==> src/rtl/prio_encoder_rr.sv <==
// Round-robin priority encoder: latches request pulses and presents one granted
// index at a time through a valid/ready handshake, rotating priority after each grant.
module prio_encoder_rr #(
  parameter int unsigned N = 3
) (
  input  logic                clk,
  input  logic                rst_n,
  input  logic [(2**N)-1:0]   req,
  input  logic                en,
  input  logic                out_ready,
  output logic [N-1:0]        out_idx,
  output logic                out_valid,
  output logic [(2**N)-1:0]   pending
);

  localparam int unsigned W = 2**N;

  typedef enum logic [0:0] {
    IDLE    = 1'b0,
    PRESENT = 1'b1
  } state_t;

  state_t         state_q, state_d;
  logic           out_valid_q, out_valid_d;
  logic [N-1:0]   out_idx_q, out_idx_d;
  logic [W-1:0]   pending_q, pending_d;
  logic [N-1:0]   last_q, last_d;

  logic           hs_c;
  logic           start_c;
  logic           rr_found_c;
  logic [N-1:0]   rr_idx_c;
  logic [W-1:0]   clr_mask_c;

  // State register; reset leaves last at the top index so the first search starts at 0.
  always_ff @(posedge clk or negedge rst_n) begin
    if (!rst_n) begin
      state_q     <= IDLE;
      out_valid_q <= 1'b0;
      out_idx_q   <= '0;
      pending_q   <= '0;
      last_q      <= '1;
    end else begin
      state_q     <= state_d;
      out_valid_q <= out_valid_d;
      out_idx_q   <= out_idx_d;
      pending_q   <= pending_d;
      last_q      <= last_d;
    end
  end

  // First set pending bit in the order last+1, last+2, ... wrapping back to last.
  always_comb begin
    rr_found_c = 1'b0;
    rr_idx_c   = '0;
    for (int unsigned i = 1; i <= W; i++) begin
      logic [N-1:0] cand;
      cand = last_q + N'(i);
      if (!rr_found_c && pending_q[cand]) begin
        rr_found_c = 1'b1;
        rr_idx_c   = cand;
      end
    end
  end

  assign hs_c    = (state_q == PRESENT) && out_ready;
  assign start_c = (state_q == IDLE) && en && rr_found_c;

  // Next-state logic.
  always_comb begin
    state_d = state_q;
    unique case (state_q)
      IDLE:    if (start_c) state_d = PRESENT;
      PRESENT: if (hs_c)    state_d = IDLE;
      default: state_d = IDLE;
    endcase
  end

  // Datapath: new requests are OR-ed in after the served bit is cleared, so a set wins.
  always_comb begin
    clr_mask_c  = '0;
    out_idx_d   = out_idx_q;
    last_d      = last_q;
    if (hs_c) begin
      clr_mask_c = W'(1) << out_idx_q;
      last_d     = out_idx_q;
    end
    if (start_c) begin
      out_idx_d = rr_idx_c;
    end
    pending_d   = (pending_q & ~clr_mask_c) | req;
    out_valid_d = (state_d == PRESENT);
  end

  assign out_idx   = out_idx_q;
  assign out_valid = out_valid_q;
  assign pending   = pending_q;

endmodule

==> config.mk <==
export PLATFORM = asap7
export DESIGN_NAME = prio_encoder_rr
export DESIGN_NICKNAME = d
export VERILOG_FILES = /design/src/rtl/prio_encoder_rr.sv
export SDC_FILE = /design/constraint.sdc
export NUM_CORES = 1
export LEC_CHECK = 0
export CORE_MARGIN = 1
export CORE_UTILIZATION = 57
export CORNER = TC
export CTS_CLUSTER_DIAMETER = 10
export DETAILED_ROUTE_END_ITERATION = 8
export DONT_BUFFER_PORTS = 1
export PLACE_DENSITY = 0.75
export SKIP_LAST_GASP = 1
export SLEW_MARGIN = 20
export SYNTH_ARGS = -nofsm -noshare
export SYNTH_HDL_FRONTEND = slang
export SYNTH_SLANG_ARGS = --single-unit
==> constraint.sdc <==
# times in ps, capacitances in fF
create_clock -name clk -period 440 [get_ports clk]
set_input_delay 88 -clock clk [delete_from_list [all_inputs] [get_ports clk]]
set_output_delay 88 -clock clk [all_outputs]
set_load 0.5 [all_outputs]
==> results of run 1 <==
[per-stage QoR]
step | util | total power (W) | setup slack [ps]
finish | 0.644 | 0.000374 | 50.2
global route | 0.644 | 0.000387 | 42.1
CTS | 0.644 | 0.000372 | 53.0
detailed placement | 0.633 | 0.000343 | 54.9
global placement | 0.633 | 0.000338 | 60.1
floorplan | - | 0.000324 | 71.4
[final timing paths]
path / slack (ps) / startpoint / to
max: 50 / last_q[0] / out_idx[1]
min: 14 / rst_n / last_q[2]
max reg2reg: 50 / last_q[0] / out_idx[1]
min reg2reg: 59 / out_valid / out_valid
max in group asynchronous: 402 / rst_n / last_q[1]
min in group clk: 33 / out_ready / out_valid
[per-layer routing]
metal | global-route usage | vias up | part of all wire
M6 | 0 | 0 | 0
M3 | 0.174 | 127 | 0.51
M5 | 0.0275 | 0 | 0.037
M1 | - | 630 | -
M4 | 0.0350 | 24 | 0.12
M2 | 0.162 | 922 | 0.33
M7 | 0 | - | 0
[cells in the mapped netlist]
master / count
AND2x4: 1
AND2x2: 12
NOR3x1: 2
AOI22x1: 2
NAND2x1: 12
OR2x2: 6
AO221x1: 4
BUFx6f: 1
INVx1: 18
AO32x1: 2
XNOR2x2: 4
TIEHIx1: 1
OA21x2: 13
DFFASRHQNx1: 15
AOI21x1: 2
AO211x2: 2
OAI21x1: 8
OR3x2: 1
NOR2x1: 8
BUFx2: 4
OA211x2: 9
AND4x1: 2
AO22x1: 8
NAND2x2: 1
OR4x1: 8
BUFx12f: 1
BUFx3: 1
OR3x1: 10
AO21x1: 12
AOI221x1: 1
[registers in the layout, indices dropped and copies added (netlist names)]
register,cells
last_q,3
out_valid,1
pending,8
out_idx,3
[power breakdown]
| part | internal (W) | switching [W] | total, W |
|---|---|---|---|
| logic | 0.000127 | 0.000150 | 0.000276 |
| registers | 0.0000537 | 0.0000147 | 0.0000685 |
| clock network | 0.0000165 | 0.0000131 | 0.0000296 |
[worst max-delay path: stages, from the launching register on]
cell         delay [ps]
DFFASRHQNx1          65
BUFx6f               34
NOR2x1               22
XNOR2x2              46
OR3x1                36
AO211x2              33
OR4x1                45
OA21x2               32
OA211x2              40
AOI22x1              14
[layout make-up]
type	count	area (um2)
inverters	18	0.787
repair buffers	3	0.321
well taps	44	1.28
flip-flops and latches	15	5.69
tie cells	15	0.656
clock buffers	4	0.423
multi-input cells	130	14.0
fillers	198	12.8
[cell families after synthesis]
family | after synthesis
AOI/OAI and AO/OA | 63
and+or+nand+nor | 63
buffers and inverters | 25
DFF | 15
xor gates and xnor gates | 4
other | 1
==> metrics.yaml, run 1 <==
routing:
  vias: 1703
  drtAntennaViolNets: 0
  wl_per_cell_um: 1.88
  m3WireLength_um: 219
  wl_m4_um: 50
  route.detailed.drc: 0
  routed_via_density: 7.44
  routed_wirelength_um: 431
  drtIter0Drc: 30
  first_pass_iters: 4
  routedLengthm2_um: 144
pwr:
  peakVddDrop_mv: 4.21
  leakage_nw: 16.3
  power_density_nw_per_um2: 16200
logic_synthesis:
  netlist_area_um2: 21.3
  synth_cells: 171
  synth_area_leader_cell: "DFFASRHQNx1"
  synth-simple-area-share: 0.279
  synthTopCellsByArea: "DFFASRHQNx1, OA21x2, AND2x2, AO21x1, AO22x1"
  syn_avg_cell_area_um2: 0.125
  yosysSeqAreaShare: 0.267
  synth_compound_area_frac: 0.348
  synthDominantCellAreaShare: 0.267
  synth-seq-cells: 15
  synth-xor-area-share: 0.0301
  synth_comb_area_leader: "compound AO/OA/AOI/OAI gates"
  ys.warnings.count: 1
  synth_cell_type_count: 30
  synth-adder-area-share: 0
finish:
  layout_commonest_cell: "INVx1"
  mostFrequentLayoutCells: "INVx1, DFFASRHQNx1, TIEHIx1, OA21x2"
  finish.instance_area_um2: 23.2
  drive_gt1_frac: 0.303
  syn_to_final_growth_pct: 8.69
  final-instance-count-excl-fill: 229
  n_antenna_cell: 0
  nNetsFinal: 198
place:
  placed_area_um2: 22.7
  place_hpwl_um: 357
  place_congestion: 0.524
  dp.cells: 225
  io_buffers: 0
sta:
  tns_ps: 0
  fin_crit_sh: 0.886
  maxSlewViolCount: 0
  hold_viol_final: 0
  fmax_ghz: 2.57
  slew_headroom: 0.759
  setup_violations: 0
  worstMarginPinSlew_ps: 77.1
  skew_ps: 3.23
  period_needed_ps: 390
  fin_hold_ws_ps: 14.3
  rsz0062_at_grt: "false"
global_route:
  grt_overflow: 0
  grt_pass1_wl_um: 692
  grt_max_degree: 26
  grtUsageTotal: 0.0819
  grt_pass1_vias: 1552
critical_path:
  crit_fanout: 25
  crit_path_end_kind: "register"
  required_ps: 464
  path_class: "reg -> reg"
  start_kind: "register"
  arrival_ps: 414
  ff2ff_path_depth: 9
clock_network:
  ctsRootBufferMaster: "BUFx2"
  cts_tree: "built"
  cts_buffer_depth: 2
  postCtsSetupBuffers: 0
  postCtsResizedCells: 0
  htreeDepth: 1
  cts_inserted_buffers: 3
  hold_buffers: 0
  insertion_delay_ps: 43
  clock-sinks: 15
  clk_pin_slew_ps: 27
min_path:
  hold_path_class: "in -> async"
die:
  ios: 24
  die-area_um2: 65.8
  core_region_area_um2: 35.9
  rows: 22
  initial_core_util: 0.593
  die_w_um: 8.11
  chipHeight_um: 8.11
outcome:
  outcome: "completed"
job:
  maxCapViolCount: 0
Power figures use the tool's default switching activity.
==> run 2, diff against run 1 <==
--- a/config.mk
+++ b/config.mk
@@ -8,6 +8,7 @@
 export CORE_MARGIN = 1
 export CORE_UTILIZATION = 57
 export CORNER = TC
+export CTS_BUF_LIST = BUFx8_ASAP7_75t_R
 export CTS_CLUSTER_DIAMETER = 10
 export DETAILED_ROUTE_END_ITERATION = 8
 export DONT_BUFFER_PORTS = 1
==> run 2 against run 1 <==
Against the previous run: die area stayed put; critical endpoint unchanged; highest routed layer unchanged; via count decreased by 2.2%; register-to-register slack better by 2 ps; wire length rose by 0.93%; final cell count is the same; sequential cell count is the same; count of clock-buffer cells in the layout is 1 lower.
==> metrics.yaml, run 2 (synthesis gave the netlist of run 1 again) <==
critical_path:
  reg2reg_slack_ps: 52  # was 50 ps
  path_class: "reg -> reg"  # unchanged
  crit_path_end_kind: "register"  # unchanged
  crit_fanout: 25  # unchanged
  reg2reg_to: "out_idx[1]"  # unchanged
  ff2ff_path_depth: 9  # unchanged
  r2r_start: "last_q[0]"  # unchanged
  arrival_ps: 410  # was 414 ps
  start_kind: "register"  # unchanged
  required_ps: 462  # was 464 ps
routing:
  m3WireLength_um: 223  # was 219 um
  drtAntennaViolNets: 0  # unchanged
  wl_per_cell_um: 1.90  # was 1.88 um
  route.detailed.drc: 0  # unchanged
  vias: 1666  # was 1703
  wl_m4_um: 48  # was 50 um
  highest_layer: "M5"  # unchanged
  routedLengthm2_um: 147  # was 144 um
  routed_via_density: 7.28  # was 7.44
  first_pass_iters: 4  # unchanged
  drtIter0Drc: 42  # was 30
  routed_wirelength_um: 435  # was 431 um
sta:
  hold_viol_final: 0  # unchanged
  tns_ps: 0  # unchanged
  fmax_ghz: 2.58  # was 2.57 GHz
  skew_ps: 1.31  # was 3.23 ps
  period_needed_ps: 388  # was 390 ps
  setup_slack_ps: 51.9  # was 50.2 ps
  fin_crit_sh: 0.882  # was 0.886
  maxSlewViolCount: 0  # unchanged
  worstMarginPinSlew_ps: 77.7  # was 77.1 ps
  setup_violations: 0  # unchanged
  slew_headroom: 0.757  # was 0.759
  rsz0062_at_grt: "false"  # unchanged
die:
  rows: 22  # unchanged
  chipHeight_um: 8.11  # unchanged
  die-area_um2: 65.8  # unchanged
  core_region_area_um2: 35.9  # unchanged
  ios: 24  # unchanged
  die_w_um: 8.11  # unchanged
  initial_core_util: 0.593  # unchanged
place:
  place_congestion: 0.524  # unchanged
  dpl_worst_slack_ps: 54.9  # unchanged
  place_hpwl_um: 357  # unchanged
  io_buffers: 0  # unchanged
clock_network:
  cts_tree: "built"  # unchanged
  postCtsResizedCells: 0  # unchanged
  insertion_delay_ps: 43  # about the same
  cts_inserted_buffers: 3  # unchanged
  htreeDepth: 1  # unchanged
  ctsRootBufferMaster: "BUFx8"  # was BUFx2
  clk_pin_slew_ps: 13  # was 27 ps
  hold_buffers: 0  # unchanged
  postCtsSetupBuffers: 0  # unchanged
  cts_buffer_depth: 2  # unchanged
  clock-sinks: 15  # unchanged
finish:
  drive_gt1_frac: 0.303  # unchanged
  mostFrequentLayoutCells: "INVx1, DFFASRHQNx1, TIEHIx1, OA21x2"  # unchanged
  n_antenna_cell: 0  # unchanged
  syn_to_final_growth_pct: 9.45  # was 8.69%
  fillerInstances: 193  # was 198
  nNetsFinal: 198  # unchanged
  largest_reg_flops: 8  # unchanged
  layout_commonest_cell: "INVx1"  # unchanged
global_route:
  grt_overflow: 0  # unchanged
  grt_pass1_wl_um: 695  # was 692 um
  grt_pass1_vias: 1544  # was 1552
  grtUsageTotal: 0.0822  # was 0.0819
  grt_max_degree: 26  # unchanged
pwr:
  power_density_nw_per_um2: 16400  # was 16200 nW/um2
  peakVddDrop_mv: 4.62  # was 4.21 mV
  leakage_nw: 16.6  # was 16.3 nW
min_path:
  hold_path_class: "in -> async"  # unchanged
outcome:
  outcome: "completed"  # unchanged
job:
  maxCapViolCount: 0  # unchanged
==> run 2: cell types whose count changed in the layout (fill, tap and decap cells not counted), sizes merged <==
cell and delta:
BUF -1, INV +1
==> run 2: power by group <==
part	switching [W]	leakage (nW)	internal, W
logic	0.000150	12.8	0.000127
clock network	0.0000139	0.767	0.0000237
registers	0.0000147	2.96	0.0000542
==> run 2: layout make-up <==
class / count / area (um2) / area share
Clock buffer: 3 / 0.525 / 0.0225
Clock inverter: 1 / 0.0583 / 0.00250
Inverter: 18 / 0.787 / 0.0338
Multi-Input combinational cell: 130 / 14.0 / 0.600
Sequential cell: 15 / 5.69 / 0.244
Tap cell: 44 / 1.28 / 0.0550
Tie cell: 15 / 0.656 / 0.0281
Timing Repair Buffer: 3 / 0.321 / 0.0138
==> run 2: worst max-delay path by stage <==
| stage | depth (start not counted) | from | endpoint | slack (ps) |
|---|---|---|---|---|
| after floorplan | 8 | last_q[2] | out_idx[1] | 71 |
| after global placement | 9 | last_q[0] | out_idx[1] | 60 |
| after detailed placement | 9 | last_q[0] | out_idx[1] | 55 |
| after CTS | 9 | last_q[0] | out_idx[1] | 55 |
| after global routing | 9 | last_q[0] | out_idx[1] | 44 |
| final | 9 | last_q[0] | out_idx[1] | 52 |
==> run 2: layer usage <==
| layer | track usage | vias to the layer above |
|---|---|---|
| M2 | 0.164 | 887 |
| M7 | 0 | - |
| M3 | 0.177 | 126 |
| M6 | 0 | 0 |
| M1 | - | 630 |
| M5 | 0.0249 | 0 |
| M4 | 0.0337 | 23 |
==> run 2: worst max-delay path, stage by stage (launching register included) <==
cell	delay [ps]
DFFASRHQNx1	60
BUFx6f	34
NOR2x1	22
XNOR2x2	46
OR3x1	36
AO211x2	33
OR4x1	46
OA21x2	32
OA211x2	40
AOI22x1	14
==> run 2: stage by stage <==
step / total power, W / utilization / hold WS, ps / area [um2] / std cells
floorplan: 0.000324 / - / 57.6 / 21.9 / 185
global placement: 0.000338 / 0.633 / 60.2 / 22.7 / 225
detailed placement: 0.000343 / 0.633 / 60.0 / 22.7 / 225
CTS: 0.000380 / 0.649 / 15.7 / 23.3 / 229
global route: 0.000395 / 0.649 / 14.6 / 23.3 / 229
finish: 0.000383 / 0.649 / 18.6 / 23.3 / 229
==> run 3, diff against run 2 <==
--- a/config.mk
+++ b/config.mk
@@ -12,7 +12,7 @@
 export CTS_CLUSTER_DIAMETER = 10
 export DETAILED_ROUTE_END_ITERATION = 8
 export DONT_BUFFER_PORTS = 1
-export PLACE_DENSITY = 0.75
+export PLACE_DENSITY_LB_ADDON = 0.2
 export SKIP_LAST_GASP = 1
 export SLEW_MARGIN = 20
 export SYNTH_ARGS = -nofsm -noshare
==> constraint.sdc (replaced) <==
# times in ps, capacitances in fF
create_clock -name clk -period 380 [get_ports clk]
set_input_delay 76 -clock clk [delete_from_list [all_inputs] [get_ports clk]]
set_output_delay 76 -clock clk [all_outputs]
set_load 0.5 [all_outputs]
==> run 3 against run 2 <==
Against the previous run: the flow now finishes with violations (setup timing); final cell count is 8.3% higher; via count is 5.8% higher; die area stayed put; hold slack worse by 15 ps; combinational power is 32% higher; count of clock-buffer cells in the layout stayed put; register-to-register slack worse by 56 ps; global-route usage is 0.20 points higher; sequential power is 19% higher; sequential cell count stayed put; clock skew is 0.053 ps higher; critical endpoint unchanged; largest cell class unchanged; largest power group unchanged.
==> metrics.yaml, run 3 (synthesis gave the netlist of run 1 again) <==
routing:
  routed_via_density: 7.10  # was 7.28
  routed_wirelength_um: 441  # was 435 um
  first_pass_iters: 4  # unchanged
  drtAntennaViolNets: 0  # unchanged
  wl_per_cell_um: 1.78  # was 1.90 um
  route.detailed.drc: 0  # unchanged
  drtIter0Drc: 34  # was 42
  vias: 1762  # was 1666
global_route:
  grt_pass1_wl_um: 730  # was 695 um
  grt_overflow: 0  # unchanged
  grt_max_degree: 16  # was 26
  grt_pass1_vias: 1628  # was 1544
  grtUsageTotal: 0.0842  # was 0.0822
place:
  dp.cells: 234  # was 225
  io_buffers: 0  # unchanged
  place_hpwl_um: 359  # was 357 um
  place_congestion: 0.542  # was 0.524
die:
  die_w_um: 8.11  # unchanged
  chipHeight_um: 8.11  # unchanged
  rows: 22  # unchanged
  initial_core_util: 0.593  # unchanged
  core_region_area_um2: 35.9  # unchanged
  die-area_um2: 65.8  # unchanged
  ios: 24  # unchanged
clock_network:
  cts_inserted_buffers: 3  # unchanged
  insertion_delay_ps: 43  # about the same
  clk_pin_slew_ps: 13  # about the same
  cts_buffer_depth: 2  # unchanged
  ctsRootBufferMaster: "BUFx8"  # unchanged
  clock-sinks: 15  # unchanged
  hold_buffers: 0  # unchanged
  htreeDepth: 1  # unchanged
  cts_tree: "built"  # unchanged
finish:
  drive_gt1_frac: 0.368  # was 0.303
  syn_to_final_growth_pct: 17.9  # was 9.45%
  largest_reg_flops: 8  # unchanged
  final-instance-count-excl-fill: 248  # was 229
  nNetsFinal: 217  # was 198
  final-seq-area_um2: 5.69  # unchanged
  fillerInstances: 184  # was 193
  final_core_util: 0.699  # was 0.649
  mostFrequentLayoutCells: "INVx1, BUFx3, DFFASRHQNx1, TIEHIx1, OA21x2"  # was INVx1, DFFASRHQNx1, TIEHIx1, OA21x2
  n_antenna_cell: 0  # unchanged
  layout_commonest_cell: "INVx1"  # unchanged
  multiInputGateArea_um2: 14.1  # was 14.0 um2
sta:
  fin_crit_sh: 1.01  # was 0.882
  fmax_ghz: 2.60  # was 2.58 GHz
  rsz0062_at_grt: "true"  # was false
  period_needed_ps: 384  # was 388 ps
  setup_violations: 1  # was 0
  worstMarginPinSlew_ps: 72.5  # was 77.7 ps
  skew_ps: 1.36  # was 1.31 ps
  hold_viol_final: 0  # unchanged
  fin_hold_ws_ps: 3.83  # was 18.6 ps
  setup_slack_ps: -4.13  # was 51.9 ps
  maxSlewViolCount: 0  # unchanged
  slew_headroom: 0.774  # was 0.757
critical_path:
  reg2reg_slack_ps: -4  # was 52 ps
  required_ps: 402  # was 462 ps
  arrival_ps: 407  # was 410 ps
  crit_start: "last_q[0]"  # unchanged
  path_class: "reg -> reg"  # unchanged
  start_kind: "register"  # unchanged
  crit_path_end_kind: "register"  # unchanged
  critPathCapture: "out_idx[1]"  # unchanged
  ff2ff_path_depth: 9  # unchanged
  reg2reg_to: "out_idx[1]"  # unchanged
  crit_fanout: 5  # was 25
  r2r_start: "last_q[0]"  # unchanged
pwr:
  peakVddDrop_mv: 5.97  # was 4.62 mV
  leakage_nw: 19.3  # was 16.6 nW
  power_density_nw_per_um2: 19500  # was 16400 nW/um2
job:
  maxCapViolCount: 0  # unchanged
min_path:
  hold_path_class: "in -> async"  # unchanged
outcome:
  outcome: "complete, but fails checks"  # was completed
  failed_checks: "setup timing"
==> run 3: through the flow <==
step                      worst slack (ps)  total power (W)  setup TNS, ps  area [um2]
after floorplan                       11.4         0.000375              0        21.9
after global placement               -1.28         0.000421          -1.28        23.6
after detailed placement             -3.44         0.000425          -3.44        23.6
after CTS                            0.381         0.000486              0        25.0
after global routing                 -11.2         0.000507          -11.2        25.1
final                                -4.13         0.000490          -4.13        25.1
==> run 3: layer usage <==
layer | wire (um) | track usage | vias to the layer above | part of all wire
M1 | - | - | 668 | -
M2 | 149 | 0.175 | 941 | 0.34
M3 | 223 | 0.183 | 134 | 0.51
M5 | 17 | 0.0262 | 0 | 0.039
M6 | 0 | 0 | 0 | 0
M7 | 0 | 0 | - | 0
M4 | 50 | 0.0237 | 19 | 0.11
==> run 3: worst min-delay path by stage <==
stage	from	endpoint	slack (ps)	cells after the start
4_1_cts	rst_n	last_q[2]	4	0
6_report	rst_n	last_q[2]	4	0
3_5_place_dp	rst_n	last_q[2]	51	0
3_3_place_gp	rst_n	last_q[2]	51	0
2_1_floorplan	rst_n	last_q[0]	49	0
5_1_grt	rst_n	last_q[2]	2	0
==> run 3: repair_timing <==
item / CTS / global route
pin swaps: 6 / 2
resized for setup: 2 / 0
setup endpoints to repair: 1 / 1
setup buffers: 7 / 1
cloned: 2 / 0
==> run 3: layout make-up <==
| class | instances | share of cell area |
|---|---|---|
| Sequential cell | 15 | 0.226 |
| Inverter | 18 | 0.0313 |
| Tie cell | 15 | 0.0261 |
| Clock inverter | 1 | 0.00174 |
| Tap cell | 44 | 0.0511 |
| Multi-Input combinational cell | 130 | 0.559 |
| Clock buffer | 3 | 0.0209 |
| Timing Repair Buffer | 22 | 0.0830 |
==> run 3: report_power, final <==
group	switching, W	internal [W]	total [W]
Clock	0.0000155	0.0000273	0.0000427
Sequential	0.0000194	0.0000628	0.0000822
Combinational	0.000180	0.000185	0.000365
==> run 3: worst max-delay path, stage by stage, from the launching register on <==
cell and delay, ps:
DFFASRHQNx1 79, BUFx6f 32, BUFx3 21, OA21x2 29, AO22x1 40, OR2x2 33, OR4x1 43, OA21x2 29
OA211x2 39, AOI22x1 16
